[config.mk]
export PLATFORM = asap7
export DESIGN_NAME = if_id_skid_stage
export DESIGN_NICKNAME = d
export VERILOG_FILES = /design/src/rtl/if_id_skid_stage.sv
export SDC_FILE = /design/constraint.sdc
export NUM_CORES = 1
export LEC_CHECK = 0
export BUFFER_PORTS_ARGS = -buffer_cell BUFx2_ASAP7_75t_R
export CORE_MARGIN = 1
export CORE_UTILIZATION = 55
export CORNER = TC
export CTS_CLUSTER_SIZE = 40
export DETAILED_ROUTE_END_ITERATION = 10
export GPL_ROUTABILITY_DRIVEN = 0
export PLACE_DENSITY = 0.86
export REMOVE_ABC_BUFFERS = 1
export SYNTH_ARGS = -nofsm -noshare
export SYNTH_HDL_FRONTEND = slang
export SYNTH_SLANG_ARGS = --single-unit
[constraint.sdc]
# times in ps, capacitances in fF
create_clock -name clock -period 295 [get_ports clock]
set_input_delay 0 -clock clock [delete_from_list [all_inputs] [get_ports clock]]
set_output_delay 0 -clock clock [all_outputs]
set_load 2 [all_outputs]
[src/rtl/if_id_skid_stage.sv]
// rtl/if_id_skid_stage.sv - two-entry IF/ID skid buffer with flush and J-format target
// Holds {pc, pcplus4, inst} from fetch and hands them to decode in order.
module if_id_skid_stage #(
  parameter int               WIDTH    = 32,
  parameter logic [WIDTH-1:0] NOP_INST = '0
) (
  input  logic             clock,
  input  logic             reset,
  input  logic             in_valid,
  output logic             in_ready,
  input  logic [WIDTH-1:0] in_pc,
  input  logic [WIDTH-1:0] in_pcplus4,
  input  logic [WIDTH-1:0] in_inst,
  input  logic             flush,
  output logic             out_valid,
  input  logic             out_ready,
  output logic [WIDTH-1:0] out_pc,
  output logic [WIDTH-1:0] out_pcplus4,
  output logic [WIDTH-1:0] out_inst,
  output logic [WIDTH-1:0] out_jump_addr,
  output logic [1:0]       count
);

  typedef enum logic [1:0] {
    EMPTY = 2'd0,
    ONE   = 2'd1,
    FULL  = 2'd2
  } state_t;

  state_t           state, state_next;
  logic             push, pop;
  logic             load_head_in, load_head_tail, load_tail;
  logic [WIDTH-1:0] head_pc, head_pcplus4, head_inst;
  logic [WIDTH-1:0] tail_pc, tail_pcplus4, tail_inst;

  // in_ready looks only at registered occupancy so decode stalls never reach fetch.
  assign in_ready  = ~reset & (state != FULL);
  assign out_valid = (state != EMPTY);
  assign count     = state;
  assign push      = in_valid & in_ready & ~flush;
  assign pop       = out_valid & out_ready & ~flush;

  always_ff @(posedge clock) begin
    if (reset) state <= EMPTY;
    else       state <= state_next;
  end

  always_comb begin
    state_next     = state;
    load_head_in   = 1'b0;
    load_head_tail = 1'b0;
    load_tail      = 1'b0;
    if (flush) begin
      state_next = EMPTY;
    end else begin
      case (state)
        EMPTY: begin
          if (push) begin
            state_next   = ONE;
            load_head_in = 1'b1;
          end
        end
        ONE: begin
          if (push && !pop) begin
            state_next = FULL;
            load_tail  = 1'b1;
          end else if (push && pop) begin
            load_head_in = 1'b1;
          end else if (pop) begin
            state_next = EMPTY;
          end
        end
        FULL: begin
          if (pop) begin
            state_next     = ONE;
            load_head_tail = 1'b1;
          end
        end
        default: state_next = EMPTY;
      endcase
    end
  end

  always_ff @(posedge clock) begin
    if (reset) begin
      head_pc      <= '0;
      head_pcplus4 <= '0;
      head_inst    <= NOP_INST;
      tail_pc      <= '0;
      tail_pcplus4 <= '0;
      tail_inst    <= NOP_INST;
    end else begin
      if (load_head_in) begin
        head_pc      <= in_pc;
        head_pcplus4 <= in_pcplus4;
        head_inst    <= in_inst;
      end else if (load_head_tail) begin
        head_pc      <= tail_pc;
        head_pcplus4 <= tail_pcplus4;
        head_inst    <= tail_inst;
      end
      if (load_tail) begin
        tail_pc      <= in_pc;
        tail_pcplus4 <= in_pcplus4;
        tail_inst    <= in_inst;
      end
    end
  end

  // An empty stage presents a nop so control decodes nothing harmful.
  assign out_pc        = out_valid ? head_pc      : '0;
  assign out_pcplus4   = out_valid ? head_pcplus4 : '0;
  assign out_inst      = out_valid ? head_inst    : NOP_INST;
  assign out_jump_addr = {out_pcplus4[WIDTH-1 -: 4], out_inst[25:0], 2'b00};

endmodule

* After elaboration in Yosys (flattened, before gate mapping)
Cells that the tools add are included.
** Operators by class
- Eq/ne operators :: 7
- Muxes and demuxes :: 26
- Bitwise operators :: 7
- Reductions and logical operators :: 8
** Operators with widths (count)
- 32-bit 2-to-1 mux :: 9
- 1-bit 2-to-1 mux :: 10
- 2-bit 2-to-1 mux :: 5
- 2-bit != test (second input constant) :: 3
- 3-bit != test (second input constant) :: 2
- 2-bit one-hot mux with 3 select lines :: 1
- 1-bit bitwise AND :: 5
- 4-bit AND reduction :: 1
- 2-bit nonzero test :: 2
- 2-bit by 1-bit == test with 1-bit output (second input constant) :: 1
- 2-bit == test (second input constant) :: 1
- 1-bit logical AND :: 2
- 2-bit logical NOT :: 1
- 1-bit NOT :: 2
- 1-bit one-hot mux with 2 select lines :: 1
- 2-bit OR reduction :: 1
- 1-bit logical NOT :: 1
** Word-level totals
- Bits in registers :: 194
- Logic and storage cells :: 55

* Logic depth before layout (Yosys ltp)
Gate-level depths: netlist of run 1.
- Depth in word-level cells :: 10
- Mapped depth :: 7
- Mapped depth without buffers :: 4

* Worst setup path before layout of run 1
OpenSTA, ideal clock, no wires.
- Kind :: register -> register
- Start point :: register state[0] (netlist: count[0])
- End point :: register tail_inst[0]
- Data arrival time :: 240.2 ps
- Slack :: 34.7 ps
- Stages on the path, launching flop included :: 7
- Path buffers :: 2
- Period minus slack after synthesis :: 260.3 ps
- Cell sequence :: DFFHQNx1 OR2x2 OR5x1 BUFx6f BUFx6f NAND2x1 OA211x2
** Between the ends
- Longest elaborated chain between the ends :: 8
- Elaborated cells between the ends (all ways) :: 13
- Classes of those cells :: eq/ne: 2; mux: 3; bitwise: 5; reduce/logical: 3
** RTL lines
- start: declaration :: line 30 : state_t state, state_next;
- start signal: assignment :: line 45 : else state <= state_next;
- 2-bit != test or 2-bit nonzero test (tied branches) :: line 37, 38
- 1-bit bitwise AND (on tied branches) :: line 37, 41
- 1-bit bitwise AND (on tied branches) :: line 40, 41
- 1-bit bitwise AND or 1-bit logical NOT (tied branches) :: line 40, 64
- 1-bit logical AND :: line 64 : if (push && !pop) begin
- 1-bit 2-to-1 mux :: line 64
- 1-bit 2-to-1 mux (*) :: line 56 : case (state)
- 1-bit 2-to-1 mux (*) :: line 53 : if (flush) begin
- end signal: assignment :: line 105 : tail_inst <= in_inst;
- end: declaration :: line 34 : logic [WIDTH-1:0] tail_pc, tail_pcplus4, tail_inst;
Mark *: on every way between the ends. The rest lies on a longest branch, timed or not.
A chain may end at the register's enable or synchronous reset.

* Worst setup path in the final report of run 1
- Start point :: register state[1] (netlist: count[1])
- End point :: register head_inst[17]
** Between the ends
- Longest elaborated chain between the ends :: 10
- Elaborated cells between the ends (all ways) :: 23
- Classes of those cells :: eq/ne: 3; mux: 9; bitwise: 5; reduce/logical: 6
** RTL lines
- 2-bit != test :: line 37 : assign in_ready = ~reset & (state != FULL);
- 1-bit bitwise AND :: line 37
- 1-bit bitwise AND (2 in a row) :: line 40 : assign push = in_valid & in_ready & ~flush;
- 1-bit logical AND :: line 67 : end else if (push && pop) begin
- 1-bit 2-to-1 mux :: line 67
- 1-bit 2-to-1 mux :: line 64
- 1-bit one-hot mux with 2 select lines :: line 56
- 1-bit 2-to-1 mux :: line 53
- 32-bit 2-to-1 mux or 2-bit nonzero test (tied branches)
- end signal: assignment :: line 96 : head_inst <= in_inst;
- end signal: assignment :: line 100 : head_inst <= tail_inst;
- end: declaration :: line 33 : logic [WIDTH-1:0] head_pc, head_pcplus4, head_inst;
Parallel ways exist; a longest one is shown, timed or not.

==> out/metrics.yaml, run 1 <==
status:
  outcome: "finished with violations"
  violations: "setup timing"
flow_run:
  cap_viol_max_count: 0
layout:
  fillers: 779
  area_growth_pct: 47.7
  multi_input_area_um2: 64.5
  final_cells: 1855
  diodes: 0
  final_common_cell: "BUFx2"
  regArea_um2: 56.6
  utilization: 0.829
  layout_common_cells: "773 x BUFx2, 194 x DFFHQNx1, 101 x INVx1"
  drive_gt1_frac: 0.561
  nets: 1830
drt:
  dr.pass1.iters: 4
  ant_nets: 0
  vias: 13200
  drt-total-wl_um: 4250
  wl_per_cell_um: 2.29
  drc: 0
  drtIter0Drc: 318
  vias_per_cell: 7.11
timing:
  timing.final.hold_violations: 0
  max_freq_ghz: 3.10
  setup_violations: 38
  period_needed_ps: 323
  slew_viol_final: 0
  maxSlewHeadroom: 0.371
  fin_skew_ps: 8.19
  post-route-period-util: 1.09
  layout_setup_ws_ps: -27.8
  worst_pin_slew_ps: 201
  rsz0062_at_grt: "yes"
  setup_tns_ps: -230
global_routing:
  grt_pass1_vias: 10600
  track_usage: 0.121
  grt_pass1_wl_um: 5000
  grt_start_max_net_pins: 101
  overflow: 0
floorplan:
  die_area_um2: 311
  initial_core_util: 0.561
  core_area_um2: 239
  io_pins: 233
  rows: 57
  die_h_um: 17.6
  die_w_um: 17.6
pwr:
  vdd.ir_drop.worst_uv: 5140
  p_leak_uw: 0.203
  powerDensity_nw_per_um2: 8870
  finalPower_uw: 1760
worst_setup_path:
  slowest_delay_ps: 65
  critPathMaxFanout: 88
  worstSetupPathType: "flip-flop to flip-flop"
  r2r-end: "head_inst[17]"
  crit_slowest_cell: "DFFHQNx1"
  cp_cell_sequence: "AND2x2, AND3x2, BUFx24, AOI22x1, BUFx2, AOI21x1, BUFx2"
  rr_worst_depth: 7
  cp_common_cell: "BUFx2"
  startpoint_type: "flip-flop"
  r2r-start: "count[1]"
  crit_required_ps: 369
  end_kind: "flip-flop"
  r2r_slack_ps: -28
  cp.arrival_ps: 397
clock_tree:
  cts_made_buffers: 17
  clk_latency_ps: 90
  cts_buffer_depth: 2
  cts.htree.levels: 4
  clkTransAtPathRegs_ps: 18
  numClockSinks: 194
  tritoncts: "done"
  cts-root-buf: "BUFx4"
placement:
  port_buffers: 230
  placedCellCount: 1270
  dp_hpwl_um: 1820
yosys:
  netlist-cell-type-count: 21
  syn_area_per_cell_um2: 0.132
  syn-cell-area_um2: 134
  ys_top_cells_by_area: "DFFHQNx1 42%, AOI22x1 10%, AOI21x1 8.3%"
  ys_seq_area_frac: 0.421
  ys_warn_count: 1
  ys_ff_latch: 194
  syn_inst: 1016
  synth_top_area_share: 0.421
  yosys.area.top_type: "DFFHQNx1"
hold_path:
  min_from: "in_inst[12]"
  hp-class: "primary input to flip-flop"
  whs_endpoint: "tail_inst[12]"
  min_path_cells: 5
==> worst max-delay path, delay by kind of cell (launching register included) <==
family,cells,cell delay [ps]
buffers and inverters,3,86
AO/OA/AOI/OAI,2,37
flip-flops,1,65
AND/OR/NAND/NOR,2,65
==> state kept, by name (all words and copies together), names as in the netlist <==
signal	cells
head_pcplus4	32
tail_pcplus4	32
head_inst	32
tail_pc	32
count	2
tail_inst	32
head_pc	32
==> layout make-up <==
| type | count | share of cell area |
|---|---|---|
| clock buffers | 21 | 0.0228 |
| repair buffers | 819 | 0.319 |
| multi-input cells | 592 | 0.325 |
| inverters | 103 | 0.0229 |
| tie cells | 2 | 0.000441 |
| flip-flops and latches | 194 | 0.285 |
| well taps | 114 | 0.0168 |
| clock inverters | 10 | 0.00823 |
==> routing by layer <==
layer	GRT usage	wire length (um)	up-vias	share of wire
M7	0	0	-	0
M6	0	0	0	0
M5	0.0282	194	0	0.046
M4	0.0405	483	194	0.11
M3	0.264	2340	1171	0.55
M2	0.255	1240	6978	0.29
M1	-	-	4841	-
==> synth_stat cells <==
cell / n
OAI21x1: 1
OR2x2: 1
AOI21x1: 96
AND2x2: 4
AO22x1: 1
INVx1: 102
BUFx3: 11
AND3x1: 2
BUFx6f: 10
NAND2x1: 96
OA211x2: 96
BUFx2: 105
DFFHQNx1: 194
AND4x1: 1
AO21x1: 2
OR3x1: 97
TIELOx1: 1
AOI22x1: 96
INVx2: 1
NOR2x1: 98
OR5x1: 1
==> logic make-up (layout without fill, tap and decap cells) <==
logic type	after synthesis	in the layout	share of synthesized area
buffers and inverters	229	953	0.109
and+or+nand+nor	300	300	0.196
other	1	2	0.000326
AOI/OAI and AO/OA	292	292	0.274
DFF	194	194	0.421
==> worst max path at each step <==
stage | slack (ps) | end | from
2_1_floorplan | -614 | head_inst[0] | count[1]
3_3_place_gp | 20 | tail_inst[24] | count[0]
3_5_place_dp | 18 | tail_inst[24] | count[0]
4_1_cts | -8 | out_jump_addr[20] | count[0]
5_1_grt | -18 | head_inst[17] | count[1]
6_report | -28 | head_inst[17] | count[1]
==> where the power goes <==
group / switching (uW) / internal [uW] / total [uW]
sequential: 14.3 / 801 / 815
combinational: 123 / 143 / 266
clock: 330 / 347 / 677
total: 468 / 1290 / 1760
==> metrics by stage <==
step | instance area [um2] | setup WS (ps) | hold WS, ps
5_1_grt | 198 | -18.2 | -1.69
6_report | 198 | -27.8 | 2.30
3_5_place_dp | 149 | 18.4 | 28.9
4_1_cts | 174 | -8.12 | -61.4
3_3_place_gp | 149 | 19.6 | 28.7
2_1_floorplan | 124 | -614 | -5.29
==> repair_timing <==
item,in CTS,in global routing
hold buffers,262,291
gates cloned,0,3
hold endpoints to repair,194,151
pin swaps,0,7
gates resized for setup,3,49
setup endpoints to repair,107,218
setup buffers,0,1
(Power assumes the default switching activity.)
==> inputs of run 2 (changes only) <==
REMOVE_ABC_BUFFERS = unset   (was 1)
==> run 2 against run 1 <==
  * The run still ends with setup timing unresolved
  * Critical endpoint is now head_pcplus4[16]
  * Sequential power barely moved
  * Final area rose by 0.76%
  * Register-to-register slack improved by 2 ps
  * Fmax rose by 0.77%
  * Count of clock-buffer cells in the layout rose by 5
  * Flip-flop and latch count did not move
==> out/metrics.yaml, run 2 (same netlist as run 1, synthesis figures left out) <==
drt:
  routed.top_layer: "M5"  # unchanged
  ant_nets: 0  # unchanged
  drtIter0Drc: 263  # was 318
  vias: 13000  # was 13,200
  dr.pass1.iters: 7  # was 4
  vias_per_cell: 7.07  # was 7.11
  wl_per_cell_um: 2.34  # was 2.29 um
  wl_m3_um: 2340  # about the same
  wl_m2_um: 1220  # was 1240 um
  drt-total-wl_um: 4280  # was 4250 um
  routed-wl-m4_um: 507  # was 483 um
  drc: 0  # unchanged
status:
  outcome: "finished with violations"  # unchanged
  violations: "setup timing"  # unchanged
worst_setup_path:
  crit_slowest_cell: "DFFHQNx1"  # unchanged
  cp_cell_sequence: "BUFx3, AND4x2, BUFx24, AOI22x1, BUFx2, AOI21x1, BUFx2"  # was AND2x2, AND3x2, BUFx24, AOI22x1, BUFx2, AOI21x1, BUFx2
  worstSetupPathType: "flip-flop to flip-flop"  # unchanged
  cp.arrival_ps: 393  # was 397 ps
  crit_required_ps: 368  # was 369 ps
  slowest_delay_ps: 57  # was 65 ps
  cp_common_cell: "BUFx2"  # unchanged
  critPathMaxFanout: 47  # was 88
  path_buf_inv: 4  # was 3
  startpoint_type: "flip-flop"  # unchanged
  end_kind: "flip-flop"  # unchanged
  critical-path-top-delay-family: "buffers and inverters"  # unchanged
layout:
  area_growth_pct: 48.8  # was 47.7%
  utilization: 0.835  # was 0.829
  drive_gt1_frac: 0.556  # was 0.561
  diodes: 0  # unchanged
  regArea_um2: 56.6  # unchanged
  multi_input_area_um2: 64.6  # was 64.5 um2
  nets: 1806  # was 1,830
  final_common_cell: "BUFx2"  # unchanged
  fillers: 769  # was 779
  layout_common_cells: "746 x BUFx2, 194 x DFFHQNx1, 101 x INVx1"  # was 773 x BUFx2, 194 x DFFHQNx1, 101 x INVx1
clock_tree:
  tritoncts: "done"  # unchanged
  clk_latency_ps: 86  # was 90 ps
  numClockSinks: 194  # unchanged
  cts_made_buffers: 17  # unchanged
  clkTransAtPathRegs_ps: 20  # was 18 ps
  cts.htree.levels: 4  # unchanged
  cts-root-buf: "BUFx4"  # unchanged
  cts_buffer_depth: 2  # unchanged
timing:
  rsz0062_at_grt: "yes"  # unchanged
  max_freq_ghz: 3.12  # was 3.10 GHz
  fin_skew_ps: 5.99  # was 8.19 ps
  maxSlewHeadroom: 0.324  # was 0.371
  worst_pin_slew_ps: 216  # was 201 ps
  setup_tns_ps: -264  # was -230 ps
  whs_ps: 2.99  # was 2.30 ps
  slew_viol_final: 0  # unchanged
  layout_setup_ws_ps: -25.4  # was -27.8 ps
  setup_violations: 35  # was 38
  timing.final.hold_violations: 0  # unchanged
  period_needed_ps: 320  # was 323 ps
  post-route-period-util: 1.09  # about the same
hold_path:
  hp-class: "primary input to flip-flop"  # unchanged
global_routing:
  track_usage: 0.118  # was 0.121
  overflow: 0  # unchanged
  grt_pass1_vias: 10400  # was 10,600
  grt_start_max_net_pins: 99  # was 101
  grt_pass1_wl_um: 4830  # was 5000 um
floorplan:
  die_h_um: 17.6  # unchanged
  initial_core_util: 0.561  # unchanged
  rows: 57  # unchanged
  die_w_um: 17.6  # unchanged
  die_area_um2: 311  # unchanged
  core_area_um2: 239  # unchanged
  io_pins: 233  # unchanged
placement:
  dp_hpwl_um: 1830  # was 1820 um
  port_buffers: 230  # unchanged
pwr:
  powerDensity_nw_per_um2: 9180  # was 8870 nW/um2
  p_leak_uw: 0.206  # was 0.203 uW
  finalPower_uw: 1830  # was 1760 uW
  vdd.ir_drop.worst_uv: 4300  # was 5140 uV
flow_run:
  cap_viol_max_count: 0  # unchanged
-- run 2: cell types whose count changed in the layout (fill, tap and decap cells not counted), moves of 4 or more --
| cell | delta |
|---|---|
| BUFx24 | +4 |
| BUFx3 | -4 |
| INVx8 | -4 |
| BUFx6f | +8 |
| NOR2x2 | +9 |
| NAND2x2 | -8 |
| NAND2x1 | +8 |
| BUFx4f | -4 |
| NOR2x1 | -9 |
| BUFx2 | -27 |
-- run 2: metrics by stage --
step | area (um2) | worst slack (ps) | cells
finish | 200 | -25.4 | 1832
global route | 200 | -20.5 | 1832
CTS | 176 | 2.32 | 1559
detailed placement | 149 | 27.4 | 1264
global placement | 149 | 18.3 | 1264
floorplan | 134 | 34.7 | 1017
-- run 2: where the power goes --
part / leakage (uW) / switching, uW / internal, uW / total, uW
Clock: 0.00971 / 318 / 428 / 745
Sequential: 0.0427 / 14.5 / 801 / 816
Combinational: 0.154 / 125 / 148 / 273
-- run 2: layout make-up --
class | count | area share
inverters | 103 | 0.0227
clock buffers | 26 | 0.0289
tie cells | 2 | 0.000438
flip-flops and latches | 194 | 0.283
repair buffers | 795 | 0.317
clock inverters | 6 | 0.00788
multi-input cells | 592 | 0.323
well taps | 114 | 0.0166
-- run 2: path summary, 6_finish.rpt --
kind / start / to / slack [ps] / cells after the start
worst max-delay path: count[0] / head_pcplus4[16] / -25 / 7
worst min-delay path: in_pcplus4[23] / tail_pcplus4[23] / 3 / 5
worst max register to register: count[0] / head_pcplus4[16] / -25 / 7
worst min register to register: head_inst[10] / head_inst[10] / 68 / 2
-- run 2: worst register-to-register path, stage delays in order, from the launching register on --
cell and delay (ps):
DFFHQNx1 57, BUFx3 27, AND4x2 52, BUFx24 36, AOI22x1 66, BUFx2 28
AOI21x1 13, BUFx2 28
-- run 2: metal layers --
layer | GRT usage | vias to the layer above
M6 | 0 | 0
M1 | - | 4794
M2 | 0.250 | 6791
M7 | 0 | -
M4 | 0.0368 | 221
M3 | 0.250 | 1154
M5 | 0.0382 | 0
-- run 2: what timing repair did --
action                                 4_1_cts  5_1_grt
gates cloned                                 0        7
hold buffers                               263      257
gates resized for setup                      2       47
setup buffers                                0        9
setup endpoints to repair                   70      133
pin swaps                                    0       12
endpoints found under the hold margin      194      165
==> inputs of run 3 (changes only) <==
ABC_AREA = 1   (was unset)
CORE_ASPECT_RATIO = 1.75   (was unset)
PLACE_DENSITY = 0.85   (was 0.86)
==> run 3 against run 2 <==
  * Sequential power hardly changed
  * Cell count is 4.9% higher
  * Largest power group is now clock
  * First-iteration DRC count fell by 35%
  * Hold slack got worse by 1.9 ps
  * Critical path depth unchanged
  * Utilization is 3.4 points lower
  * Flip-flop and latch count did not move
  * Setup slack gained 15 ps
  * Largest cell class unchanged
  * Power increased by 7.7%
  * Routed wire length decreased by 5.7%
  * The run still ends with setup timing unresolved
==> out/metrics.yaml, run 3 <==
worst_setup_path:
  cp.arrival_ps: 371  # was 393 ps
  worstSetupPathType: "flip-flop to flip-flop"  # unchanged
  cp_common_cell: "AOI21x1"  # was BUFx2
  slowest_delay_ps: 67  # was 57 ps
  crit_cells: 7  # unchanged
  path_buf_inv: 2  # was 4
  rr_worst_depth: 7  # unchanged
  crit_slowest_cell: "DFFHQNx2"  # was DFFHQNx1
  critical-path-top-delay-family: "flip-flops"  # was buffers and inverters
  crit_required_ps: 360  # was 368 ps
  startpoint_type: "flip-flop"  # unchanged
  critPathMaxFanout: 55  # was 47
  end_kind: "flip-flop"  # unchanged
  r2r_slack_ps: -11  # was -25 ps
  r2r-start: "count[1]"  # was count[0]
  cp-startpoint: "count[1]"  # was count[0]
  cp_cell_sequence: "BUFx4f, AND2x2, NAND2x1, NOR2x1, BUFx24, AOI21x1, AOI21x1"  # was BUFx3, AND4x2, BUFx24, AOI22x1, BUFx2, AOI21x1, BUFx2
layout:
  diodes: 0  # unchanged
  drive_gt1_frac: 0.457  # was 0.556
  fillers: 892  # was 769
  nets: 1849  # was 1,806
  area_growth_pct: 43.1  # was 48.8%
  layout_common_cells: "659 x BUFx2, 291 x AOI21x1, 193 x DFFHQNx1"  # was 746 x BUFx2, 194 x DFFHQNx1, 101 x INVx1
  final_common_cell: "BUFx2"  # unchanged
  utilization: 0.800  # was 0.835
  final_cells: 1921  # was 1,832
yosys:
  async_reset_ff_frac: 0  # unchanged
  synth_top_area_share: 0.377  # was 0.421
  netlist-cell-type-count: 16  # was 21
  synth_common_cells: "291 x AOI21x1, 194 x DFFHQNx1, 112 x BUFx2, 102 x INVx1, 102 x NAND2x1"  # was 194 x DFFHQNx1, 105 x BUFx2, 102 x INVx1, 98 x NOR2x1, 97 x OR3x1
  ys_seq_area_frac: 0.377  # was 0.421
  yosys.area.top_type: "DFFHQNx1"  # unchanged
  syn-cell-area_um2: 150  # was 134 um2
  syn_area_per_cell_um2: 0.134  # was 0.132 um2
  ys.flop_type: "DFFHQNx1"  # unchanged
  ys_ff_latch: 194  # unchanged
  post-synth-top-count-cell: "AOI21x1"  # was DFFHQNx1
  syn_inst: 1120  # was 1,016
  ys_top_cells_by_area: "DFFHQNx1 38%, AOI21x1 23%, NOR3x1 10%"  # was DFFHQNx1 42%, AOI22x1 10%, AOI21x1 8.3%
  ys_warn_count: 1  # unchanged
global_routing:
  m3_usage: 0.267  # was 0.250
  gr-usage-m4: 0.0387  # was 0.0368
  overflow: 0  # unchanged
  grt.m2_usage: 0.239  # was 0.250
  track_usage: 0.121  # was 0.118
  grt_pass1_wl_um: 5460  # was 4830 um
  grt_start_max_net_pins: 99  # unchanged
  grt_pass1_vias: 11500  # was 10,400
  busiest_layer: "M3"  # unchanged
clock_tree:
  numClockSinks: 194  # unchanged
  cts_buffer_depth: 2  # unchanged
  cts-root-buf: "BUFx8"  # was BUFx4
  cts.htree.levels: 4  # unchanged
  clkTransAtPathRegs_ps: 15  # was 20 ps
  tritoncts: "done"  # unchanged
  clk_latency_ps: 81  # was 86 ps
  cts_made_buffers: 17  # unchanged
drt:
  drtIter0Drc: 172  # was 263
  vias: 12700  # was 13,000
  vias_per_cell: 6.63  # was 7.07
  drt-total-wl_um: 4030  # was 4280 um
  dr.pass1.iters: 4  # was 7
  ant_nets: 0  # unchanged
  wl_per_cell_um: 2.10  # was 2.34 um
  drc: 0  # unchanged
flow_run:
  cap_viol_max_count: 0  # unchanged
timing:
  rsz0062_at_grt: "yes"  # unchanged
  slew_viol_final: 0  # unchanged
  whs_ps: 1.07  # was 2.99 ps
  setup_violations: 62  # was 35
  timing.final.hold_violations: 0  # unchanged
  post-route-period-util: 1.04  # was 1.09
  maxSlewHeadroom: 0.279  # was 0.324
  worst_pin_slew_ps: 231  # was 216 ps
  period_needed_ps: 306  # was 320 ps
  fin_skew_ps: 7.46  # was 5.99 ps
  layout_setup_ws_ps: -10.8  # was -25.4 ps
  max_freq_ghz: 3.27  # was 3.12 GHz
placement:
  port_buffers: 230  # unchanged
  dp_hpwl_um: 1990  # was 1830 um
  placedCellCount: 1416  # was 1,264
floorplan:
  initial_core_util: 0.559  # was 0.561
  rows: 80  # was 57
  die_area_um2: 345  # was 311 um2
  core_area_um2: 268  # was 239 um2
  io_pins: 233  # unchanged
  die_h_um: 23.8  # was 17.6 um
  die_w_um: 14.5  # was 17.6 um
hold_path:
  hp-class: "primary input to flip-flop"  # unchanged
  min_from: "in_inst[3]"  # was in_pcplus4[23]
  min_path_cells: 6  # was 5
status:
  violations: "setup timing"  # unchanged
  outcome: "finished with violations"  # unchanged
pwr:
  finalPower_uw: 1980  # was 1830 uW
  p_leak_uw: 0.202  # was 0.206 uW
  vdd.ir_drop.worst_uv: 5560  # was 4300 uV
  powerDensity_nw_per_um2: 9200  # was 9180 nW/um2
==> run 3: cell count changes after synthesis, moves of 10 or more <==
cell     previous run  this run
NOR3x1              0        96
AOI21x1            96       291
OA211x2            96         0
BUFx6f             10         0
OAI21x1             1        98
AOI22x1            96         0
OR3x1              97         0
==> run 3: power breakdown <==
group | internal [uW] | switching, uW | leakage [uW]
Clock | 550 | 317 | 0.0122
Combinational | 140 | 149 | 0.147
Sequential | 805 | 12.7 | 0.0427
==> run 3: logic make-up after synthesis <==
| family | share of synthesized area |
|---|---|
| compound gates | 0.304 |
| simple gates | 0.224 |
| buf+inv | 0.0939 |
| flops | 0.377 |
| fa+ha+maj | 0.000875 |
| other cells | 0.000292 |
==> run 3: layer usage <==
layer,vias to the layer above,wire length [um]
M7,-,0
M2,6828,1240
M1,4883,-
M4,159,390
M3,869,2240
M6,0,0
M5,0,164
==> run 3: worst paths after layout <==
kind | end
worst min-delay path | head_inst[3]
worst max register to register | head_pcplus4[25]
worst min register to register | tail_pc[13]
worst max-delay path | head_pcplus4[25]
==> run 3: final cells by class <==
type                       count  area (um2)  share of cell area
multi-input combinational    695        81.2               0.378
timing repair buffer         735        59.8               0.278
sequential                   194        56.6               0.263
clock buffer                  28        7.64              0.0356
tap                          160        4.67              0.0217
inverter                     103        4.56              0.0213
clock inverter                 4       0.292             0.00136
tie                            2      0.0875            0.000407
==> run 3: worst min-delay path: stages <==
cell and delay (ps):
BUFx2 15, BUFx2 17, BUFx2 18, BUFx2 20
AOI21x1 13, AOI21x1 10
==> run 3: what timing repair did <==
action / in CTS / in global routing
gates resized for setup: 5 / 75
pin swaps: 0 / 5
hold buffers: 292 / 149
setup buffers: 4 / 24
endpoints found under the hold margin: 194 / 120
cloned: 0 / 6
endpoints found under the setup margin: 128 / 189
==> run 3: per-stage QoR <==
step / TNS (ps) / setup slack, ps / cell area [um2]
2_1_floorplan: 0 / 16.2 / 150
6_report: -232 / -10.8 / 215
5_1_grt: -556 / -12.9 / 215
4_1_cts: 0 / 0.550 / 197
3_5_place_dp: 0 / 12.3 / 167
3_3_place_gp: 0 / 22.4 / 167
